File: src/rtl/int2float_pkg.sv
// rtl/int2float_pkg.sv - shared types, widths and saturation helpers for the int-to-minifloat pipe
package int2float_pkg;

    // Default format: 11-bit integer in, 3-bit exponent, 4-bit explicit-one mantissa
    localparam int DEF_IN_W  = 11;
    localparam int DEF_EXP_W = 3;
    localparam int DEF_MAN_W = 4;

    // Packed result in the default format (value = man << exp, no bias)
    typedef struct packed {
        logic                 sign;
        logic [DEF_EXP_W-1:0] exp;
        logic [DEF_MAN_W-1:0] man;
    } fp_t;

    // Width of a leading-one index for a w-bit operand
    function automatic int lod_w(input int w);
        return (w < 2) ? 1 : $clog2(w);
    endfunction

    // Largest encodable exponent for an ew-bit field
    function automatic int exp_max(input int ew);
        return (1 << ew) - 1;
    endfunction

    // All-ones mantissa used when the result saturates
    function automatic int man_max(input int mw);
        return (1 << mw) - 1;
    endfunction

    localparam int EXP_MAX = exp_max(DEF_EXP_W);
    localparam int MAN_MAX = man_max(DEF_MAN_W);

endpackage

File: src/rtl/int2float_lod.sv
// rtl/int2float_lod.sv - combinational leading-one detector with zero flag
module int2float_lod
    import int2float_pkg::*;
#(
    parameter int IN_W = DEF_IN_W,
    parameter int LW   = lod_w(IN_W)
) (
    input  logic [IN_W-1:0] data_i,
    output logic [LW-1:0]   idx_o,
    output logic            zero_o
);

    // Scan upward so the highest set bit wins; index is 0 when the operand is zero
    always_comb begin
        idx_o  = '0;
        zero_o = ~|data_i;
        for (int i = 0; i < IN_W; i++) begin
            if (data_i[i]) begin
                idx_o = LW'(i);
            end
        end
    end

endmodule

File: src/rtl/int2float_pipe.sv
// rtl/int2float_pipe.sv - two-stage integer to minifloat converter; INT2FLOAT_RNE_EN enables round-to-nearest-even
module int2float_pipe
    import int2float_pkg::*;
#(
    parameter int IN_W   = DEF_IN_W,
    parameter int EXP_W  = DEF_EXP_W,
    parameter int MAN_W  = DEF_MAN_W,
    parameter int SIGNED = 1,
    parameter int CNT_W  = 16
) (
    input  logic             clk,
    input  logic             rst_n,
    input  logic             in_valid,
    output logic             in_ready,
    input  logic [IN_W-1:0]  in_data,
    output logic             out_valid,
    input  logic             out_ready,
    output logic             out_sign,
    output logic [EXP_W-1:0] out_exp,
    output logic [MAN_W-1:0] out_man,
    output logic             out_sat,
    output logic [CNT_W-1:0] sat_cnt,
    input  logic             sat_clr
);

    localparam int LW   = lod_w(IN_W);
    localparam int EMAX = exp_max(EXP_W);

    logic             s1_advance;
    logic             s2_advance;

    logic             s1_sign_d;
    logic [IN_W-1:0]  s1_mag_d;
    logic [LW-1:0]    s1_p_d;
    logic             s1_zero_d;

    logic             s1_valid_q;
    logic             s1_sign_q;
    logic [IN_W-1:0]  s1_mag_q;
    logic [LW-1:0]    s1_p_q;
    logic             s1_zero_q;

    int               exp_int;
    logic [MAN_W-1:0] man_w;
`ifdef INT2FLOAT_RNE_EN
    logic             guard;
    logic             sticky;
    logic [MAN_W:0]   man_r;
`endif

    logic             sign_d;
    logic [EXP_W-1:0] exp_d;
    logic [MAN_W-1:0] man_d;
    logic             sat_d;

    logic             s2_valid_q;
    logic             sign_q;
    logic [EXP_W-1:0] exp_q;
    logic [MAN_W-1:0] man_q;
    logic             sat_q;
    logic [CNT_W-1:0] sat_cnt_q;

    // S2 moves when its slot is empty or being drained; S1 moves behind it or when empty
    assign s2_advance = !s2_valid_q || out_ready;
    assign s1_advance = s2_advance || !s1_valid_q;
    assign in_ready   = s1_advance;

    // Split the operand into sign and unsigned magnitude (most-negative value fits in IN_W bits)
    always_comb begin
        s1_sign_d = (SIGNED != 0) && in_data[IN_W-1];
        s1_mag_d  = s1_sign_d ? (~in_data + IN_W'(1)) : in_data;
    end

    int2float_lod #(
        .IN_W (IN_W),
        .LW   (LW)
    ) u_lod (
        .data_i (s1_mag_d),
        .idx_o  (s1_p_d),
        .zero_o (s1_zero_d)
    );

    // Stage 1: register sign, magnitude and leading-one position
    always_ff @(posedge clk or negedge rst_n) begin
        if (!rst_n) begin
            s1_valid_q <= 1'b0;
            s1_sign_q  <= 1'b0;
            s1_mag_q   <= '0;
            s1_p_q     <= '0;
            s1_zero_q  <= 1'b1;
        end else if (s1_advance) begin
            s1_valid_q <= in_valid;
            if (in_valid) begin
                s1_sign_q <= s1_sign_d;
                s1_mag_q  <= s1_mag_d;
                s1_p_q    <= s1_p_d;
                s1_zero_q <= s1_zero_d;
            end
        end
    end

    // Normalise the magnitude into exponent/mantissa, optionally round, then saturate
    always_comb begin
        exp_int = 0;
        man_w   = '0;
        sign_d  = 1'b0;
        exp_d   = '0;
        man_d   = '0;
        sat_d   = 1'b0;
`ifdef INT2FLOAT_RNE_EN
        guard   = 1'b0;
        sticky  = 1'b0;
        man_r   = '0;
`endif
        if (!s1_zero_q) begin
            if (int'(s1_p_q) >= MAN_W) begin
                exp_int = int'(s1_p_q) + 1 - MAN_W;
            end
            man_w = MAN_W'(s1_mag_q >> exp_int);
`ifdef INT2FLOAT_RNE_EN
            if (exp_int > 0) begin
                guard  = |((s1_mag_q >> (exp_int - 1)) & IN_W'(1));
                sticky = |(s1_mag_q & ~({IN_W{1'b1}} << (exp_int - 1)));
                man_r  = {1'b0, man_w};
                if (guard && (sticky || man_w[0])) begin
                    man_r = man_r + (MAN_W+1)'(1);
                end
                // A carry out of the mantissa becomes 100..0 with the exponent bumped
                if (man_r[MAN_W]) begin
                    man_w   = MAN_W'(1) << (MAN_W - 1);
                    exp_int = exp_int + 1;
                end else begin
                    man_w = man_r[MAN_W-1:0];
                end
            end
`endif
            sign_d = s1_sign_q;
            if (exp_int > EMAX) begin
                exp_d = '1;
                man_d = MAN_W'(man_max(MAN_W));
                sat_d = 1'b1;
            end else begin
                exp_d = EXP_W'(exp_int);
                man_d = man_w;
            end
        end
    end

    // Stage 2: hold the packed result stable until the consumer takes it
    always_ff @(posedge clk or negedge rst_n) begin
        if (!rst_n) begin
            s2_valid_q <= 1'b0;
            sign_q     <= 1'b0;
            exp_q      <= '0;
            man_q      <= '0;
            sat_q      <= 1'b0;
        end else if (s2_advance) begin
            s2_valid_q <= s1_valid_q;
            if (s1_valid_q) begin
                sign_q <= sign_d;
                exp_q  <= exp_d;
                man_q  <= man_d;
                sat_q  <= sat_d;
            end
        end
    end

    // Count delivered saturated results; clear has priority and the count sticks at all-ones
    always_ff @(posedge clk or negedge rst_n) begin
        if (!rst_n) begin
            sat_cnt_q <= '0;
        end else if (sat_clr) begin
            sat_cnt_q <= '0;
        end else if (s2_valid_q && out_ready && sat_q && !(&sat_cnt_q)) begin
            sat_cnt_q <= sat_cnt_q + CNT_W'(1);
        end
    end

    assign out_valid = s2_valid_q;
    assign out_sign  = sign_q;
    assign out_exp   = exp_q;
    assign out_man   = man_q;
    assign out_sat   = sat_q;
    assign sat_cnt   = sat_cnt_q;

endmodule
File: config.mk
export PLATFORM = ihp-sg13g2
export DESIGN_NAME = int2float_pipe
export DESIGN_NICKNAME = d
export VERILOG_FILES = /design/src/rtl/int2float_pkg.sv /design/src/rtl/int2float_lod.sv /design/src/rtl/int2float_pipe.sv
export SDC_FILE = /design/constraint.sdc
export NUM_CORES = 1
export LEC_CHECK = 0
export ABC_AREA = 1
export BUFFER_PORTS_ARGS = -buffer_cell sg13g2_buf_2
export CELL_PAD_IN_SITES_DETAIL_PLACEMENT = 1
export CELL_PAD_IN_SITES_GLOBAL_PLACEMENT = 2
export CORE_ASPECT_RATIO = 1.2
export CORE_MARGIN = 20
export CORE_UTILIZATION = 38
export CTS_CLUSTER_SIZE = 8
export DETAILED_ROUTE_END_ITERATION = 6
export HOLD_SLACK_MARGIN = 0.08
export PLACE_DENSITY_LB_ADDON = 0.1
export SETUP_SLACK_MARGIN = 0.1
export SLEW_MARGIN = 20
export SYNTH_ARGS = -nofsm -noshare
export SYNTH_HDL_FRONTEND = slang
export SYNTH_HIERARCHICAL = 1
export SYNTH_SLANG_ARGS = --single-unit
File: constraint.sdc
create_clock -name clk -period 4 [get_ports clk]
set_input_delay 0.2 -clock clk [delete_from_list [all_inputs] [get_ports clk]]
set_output_delay 0.2 -clock clk [all_outputs]
set_load 0.02 [all_outputs]
==> metrics.txt, run 1 <==
status=finished clean; fin crit share=around 52%; Clock Path Buffers=2; Least-Margin Pin Slew=0.421 ns; Worst setup EP type=flip-flop; hold path depth=2; post-synthesis sequential area ratio=46.8%; Tapcells=0; starting density of the core=between 30% and 40%; Post-CTS Hold Buffers=0; area share of the largest cell type after synthesis=46.8%; DR WL/cell=22.4 µm; Int Pwr=831 µW; reg2reg setup slack=1.90 ns; Layout area overhead=12.8%; H-tree depth=3; GR Overflow Total=0; Worst Path Class, Setup=reg -> reg; Leakage=between 0.3 and 0.4 µW; PostCTS Resize Cnt=0; hpwl dp=approximately 7.3 mm; flops & latches, synth=44; Reg power frac=around 64%; number of clock sinks=44; Worst path most repeated cell=nor3_2; TritonCTS Buffers=9; Max Fanout on Critical Path=8; Layout Skew=0.00625 ns; clock network fraction of design power=16.9%; CTS tree=built; switching power=between 200 and 300 µW; max-slew violations=0; Die Area=0.0226 mm²; postcts setup bufs=0; die span in y=between 150 and 200 µm; fin util=44.2%; Max-Cap Viols=0; Cells after Synth=339; max-fanout violation count=0; main area contributors after synthesis=dfrbpq_1, nand2_1, o21ai_1; largest net degree at the start of global routing=9; DR pass1 iterations=4; Hold Crit Class=in -> reg; Worst-Skew Late Latency=0.23 ns; Initial DRC Count=roughly 100; R2R depth=12; FMAX=477 MHz; Die X=about 140 µm; area of the core=between 0.01 and 0.015 mm²; Post-DRT Antenna Nets=0; first-pass GRT wire length=14.7 mm; via count=2261; Min Clock Period, post-route=2.10 ns; Syn Area/Cell=13.6 µm²; proportion of layout cells with a drive suffix above 1=about 15%; Comb power frac=19.4%; VDD IR max=~0.0023 V; Post-Syn Area=0.00461 mm²; Fin. Hold Viols=0; # DRC=0; Synth area leader=dfrbpq_1; n_diodes=0; fill count=870; IO Count=43; gr usage total=5.76%; Root Buffer Master=buf_4; slowest stage delay, CP=between 0.2 and 0.3 ns; Sw Ratio=23.3%; routed vias/inst=5.61; Startpoint Class=flip-flop; count of input and output buffers=42; final setup fails=0; Synth cell types=27; data arrival time of the critical path=2.21 ns; Slew headroom=83.2%; CP cell instances=nand2_2 -> nor3_2 -> nand4_1 -> nor3_2 -> nand4_1 -> nor3_2 -> nand3_1 -> nand2_2 -> buf_1 -> buf_1 -> nand3_1 -> nand2_1; initial antenna violation count=0; FP Rows=31; RSZ-0062 raised after global routing=false; final wirelength=9.03 mm; CP Data Required Time=4.11 ns; syn nets=355; Worst-path clk slew=0.05 ns; Power Dens Cells=208 mW/mm²; RD Place Congestion=~0.5; vias in the first global route=2332; synth warn=4; fin nets=417; critical path's slowest cell=nand4_1; setup TNS=0 ns
-- cells by family after synthesis --
group	share of synthesized area (%)
AOI/OAI and AO/OA	11.0
buffers and inverters	7.64
xor gates and xnor gates	2.52
muxes	2.36
DFF	46.8
and+or+nand+nor	29.7
-- worst paths after layout --
check | from | to
hold reg to reg | out_sign | out_sign
setup reg to reg | sat_cnt[0] | sat_cnt[8]
setup / recovery | sat_cnt[0] | sat_cnt[8]
max in group asynchronous | rst_n | s1_mag_q[8]
hold / removal | out_ready | out_valid
min in group asynchronous | rst_n | sat_cnt[8]
-- synth_stat cells (all sizes together) --
master,number
or2,1
dfrbpq,44
nor4,2
xnor2,5
inv,51
nand3,18
o21ai,33
nor2,39
xor2,3
nor3,25
mux2,6
a221oi,2
nand2,75
nand4,3
and2,1
a21oi,17
buf,9
nand3b,1
a21o,1
nand2b,2
a22oi,1
-- metrics by stage --
stage                     power (µW)  worst slack (ns)  hold WS (ns)  instance area (µm²)  cells
after floorplan                  831              2.34         0.274                 4610    339
after global placement           910              2.02         0.282                 5050    390
after detailed placement         913              1.92         0.285                 5050    390
after CTS                       1100              1.89         0.124                 5200    403
after global routing            1140              1.63         0.118                 5200    403
final                           1080              1.90         0.137                 5200    403
-- critical path, delay by kind of cell, from the launching register on --
family / cells / cell delay (ns)
AND/OR/NAND/NOR: 10 / 1.38
flip-flops: 1 / 0.24
buffers and inverters: 2 / 0.36
-- cell type report --
cell class	instances	area, µm²	area share [%]
sequential	44	2160	41.5
multi-input combinational	235	2100	40.4
timing repair buffer	60	512	9.84
inverter	51	278	5.34
clock buffer	9	131	2.51
clock inverter	4	21.8	0.419
-- power by group through the flow --
| stage | registers (µW) | logic, µW | clock network [µW] |
|---|---|---|---|
| finish | 690 | 211 | 183 |
| detailed placement | 699 | 215 | 0 |
| CTS | 691 | 215 | 191 |
| global route | 695 | 239 | 211 |
| global placement | 699 | 211 | 0 |
| floorplan | 713 | 118 | 0 |
-- registers in the layout, summed over array words and instances, names as in the netlist --
name and count:
out_exp 3, out_man 4, out_sat 1, out_sign 1
out_valid 1, s1_mag_q 11, s1_p_q 4, s1_sign_q 1
s1_valid_q 1, s1_zero_q 1, sat_cnt 16
-- routing by layer --
metal	up-vias	routed length (µm)	global-route usage, %
Metal5	-	0	0
Metal4	0	158	0
Metal3	26	3390	7.51
Metal2	980	5480	16.7
Metal1	1255	-	-
-- cells in the final DEF (no fill, tap or decap), drive strengths merged, types with 2 or more instances in the layout --
cell / n
a21oi: 17
a221oi: 2
buf: 69
dfrbpq: 44
inv: 55
mux2: 6
nand2: 75
nand2b: 2
nand3: 18
nand4: 3
nor2: 39
nor3: 25
nor4: 2
o21ai: 33
xnor2: 5
xor2: 3
No activity file was read; power rests on OpenSTA's default activity.
==> inputs of run 2 (changes only) <==
--- a/config.mk
+++ b/config.mk
@@ -11,7 +11,7 @@
 export CELL_PAD_IN_SITES_GLOBAL_PLACEMENT = 2
 export CORE_ASPECT_RATIO = 1.2
 export CORE_MARGIN = 20
-export CORE_UTILIZATION = 38
+export CORE_UTILIZATION = 36
 export CTS_CLUSTER_SIZE = 8
 export DETAILED_ROUTE_END_ITERATION = 6
 export HOLD_SLACK_MARGIN = 0.08
==> constraint.sdc (replaced) <==
create_clock -name clk -period 2 [get_ports clk]
set_input_delay 0.1 -clock clk [delete_from_list [all_inputs] [get_ports clk]]
set_output_delay 0.1 -clock clk [all_outputs]
set_load 0.02 [all_outputs]
==> metrics.txt, run 2 (synthesis results as in run 1) <==
DR WL/cell=approximately 23 µm; Max Fanout on Critical Path=7; Least-Margin Pin Slew=0.366 ns; CTS tree=built; placed cell areas=0.00507 mm²; slowest stage delay, CP=approximately 0.23 ns; Fin. Hold Viols=0; fill count=941; Layout area overhead=16.6%; FP Rows=32; Worst setup EP type=flip-flop; Initial DRC Count=125; Leakage=0.418 µW; IO Count=43; Final Non-Filler Cells=421; data arrival time of the critical path=roughly 1.9 ns; Metal2 GRT Util=17.3%; starting density of the core=37.1%; Worst Path Class, Setup=reg -> reg; # DRC=0; GR Util Metal4=0%; CP cell instances=nand2_2 -> nor3_2 -> nand4_1 -> nor3_2 -> nand4_1 -> nor3_2 -> nand3_1 -> nand2_2 -> nand2_2 -> buf_4 -> nand2_1 -> nand2_1; Die Area=0.0235 mm²; Slew headroom=85.4%; first-pass GRT wire length=15.6 mm; FMAX=573 MHz; GR Overflow Total=0; TritonCTS Buffers=9; Root Buffer Master=buf_4; Placed Cells=393; status=finished clean; via count=2325; fin nets=435; Metal2 WL=6.02 mm; area of the core=0.0124 mm²; number of clock sinks=44; vias in the first global route=2484; Die X=143 µm; max-fanout violation count=0; critical path's slowest cell=dfrbpq_1; Power Dens Cells=407 mW/mm²; Max-Cap Viols=0; max-slew violations=0; RD Place Congestion=between 0.4 and 0.5; hpwl dp=around 7.9 mm; Clock Path Buffers=2; CP Data Required Time=2.13 ns; gr usage total=6.02%; fin crit share=87.3%; initial antenna violation count=0; RSZ-0062 raised after global routing=false; Startpoint Class=flip-flop; worst path bufs/invs=1; die span in y=about 160 µm; Min Clock Period, post-route=around 1.7 ns; Worst-path clk slew=0.05 ns; VDD IR max=roughly 0.0021 V; final wirelength=9.78 mm; Metal3 global-route usage=7.85%; Layout Skew=0.00607 ns; Worst-Skew Late Latency=about 0.24 ns; setup TNS=0 ns; proportion of layout cells with a drive suffix above 1=15.0%; number of flip-flops in the largest register=16; commonest non-fill, non-tap cell in the layout=nand2_1; DR WL Metal3=around 3.7 mm; H-tree depth=3; Tapcells=0; Top Usage Layer GRT=Metal2; n_diodes=0; routed vias/inst=5.52; most frequent cells in the layout=nand2_1, inv_1, dfrbpq_1; count of input and output buffers=42; final setup fails=0; Hold Crit Class=in -> reg; DR pass1 iterations=4; routed wl Metal4=70 µm; CP delay by family, top=simple AND/OR/NAND/NOR gates; largest net degree at the start of global routing=9; Final Instance Area=roughly 0.0054 mm²; Post-DRT Antenna Nets=0
## run 2: cell count changes in the layout (fill, tap and decap cells not counted), sizes merged
cell,delta
buf,+14
dlygate4sd3,+4
## run 2: cell type report
type                    count  area, µm²  share of cell area [%]
clock buffers               9        131                    2.43
clock inverters             4       21.8                   0.405
inverters                  51        278                    5.17
multi-input cells         235       2100                    39.1
flip-flops and latches     44       2160                    40.1
repair buffers             78        688                    12.8
## run 2: worst reg2reg max path, delay by kind of cell, from the launching register on
kind | cells | stage delay, ns
buffers and inverters | 1 | 0.12
AND/OR/NAND/NOR | 11 | 1.30
flip-flops | 1 | 0.23
## run 2: power breakdown
| group | total, µW | switching [µW] | internal, µW |
|---|---|---|---|
| Sequential | 1380 | 45.2 | 1340 |
| Combinational | 428 | 269 | 159 |
| Clock | 377 | 206 | 171 |
## run 2: what timing repair did
item / in CTS / in global routing
hold endpoints to repair: 3 / 6
hold buffers: 3 / 1
setup buffers: 0 / 11
endpoints found under the setup margin: 0 / 13
gates resized for setup: 0 / 1
## run 2: routing by layer
metal   share of wire (%)  vias to the layer above
Metal5                  0                        -
Metal4               0.72                        0
Metal3                 38                       21
Metal2                 62                     1007
Metal1                  -                     1297
## run 2: stage by stage
| stage | util, % | hold WS [ns] | total power (µW) | setup WS, ns |
|---|---|---|---|---|
| after floorplan | - | 0.182 | 1660 | 0.344 |
| after global placement | 40.8 | 0.258 | 1830 | 0.297 |
| after detailed placement | 40.8 | 0.260 | 1830 | 0.233 |
| after CTS | 42.5 | 0.0882 | 2220 | 0.208 |
| after global routing | 43.3 | 0.101 | 2310 | 0.0665 |
| final | 43.3 | 0.0910 | 2190 | 0.255 |
## run 2: final timing paths
path	slack [ns]	start	cells past startpoint	to
worst max-delay path	0.25	sat_cnt[0]	12	sat_cnt[4]
min in group asynchronous	0.46	rst_n	2	sat_cnt[3]
worst max register to register	0.25	sat_cnt[0]	12	sat_cnt[4]
worst min register to register	0.29	out_man[2]	2	out_man[2]
max in group asynchronous	0.99	rst_n	4	sat_cnt[15]
worst min-delay path	0.09	in_data[10]	3	s1_sign_q
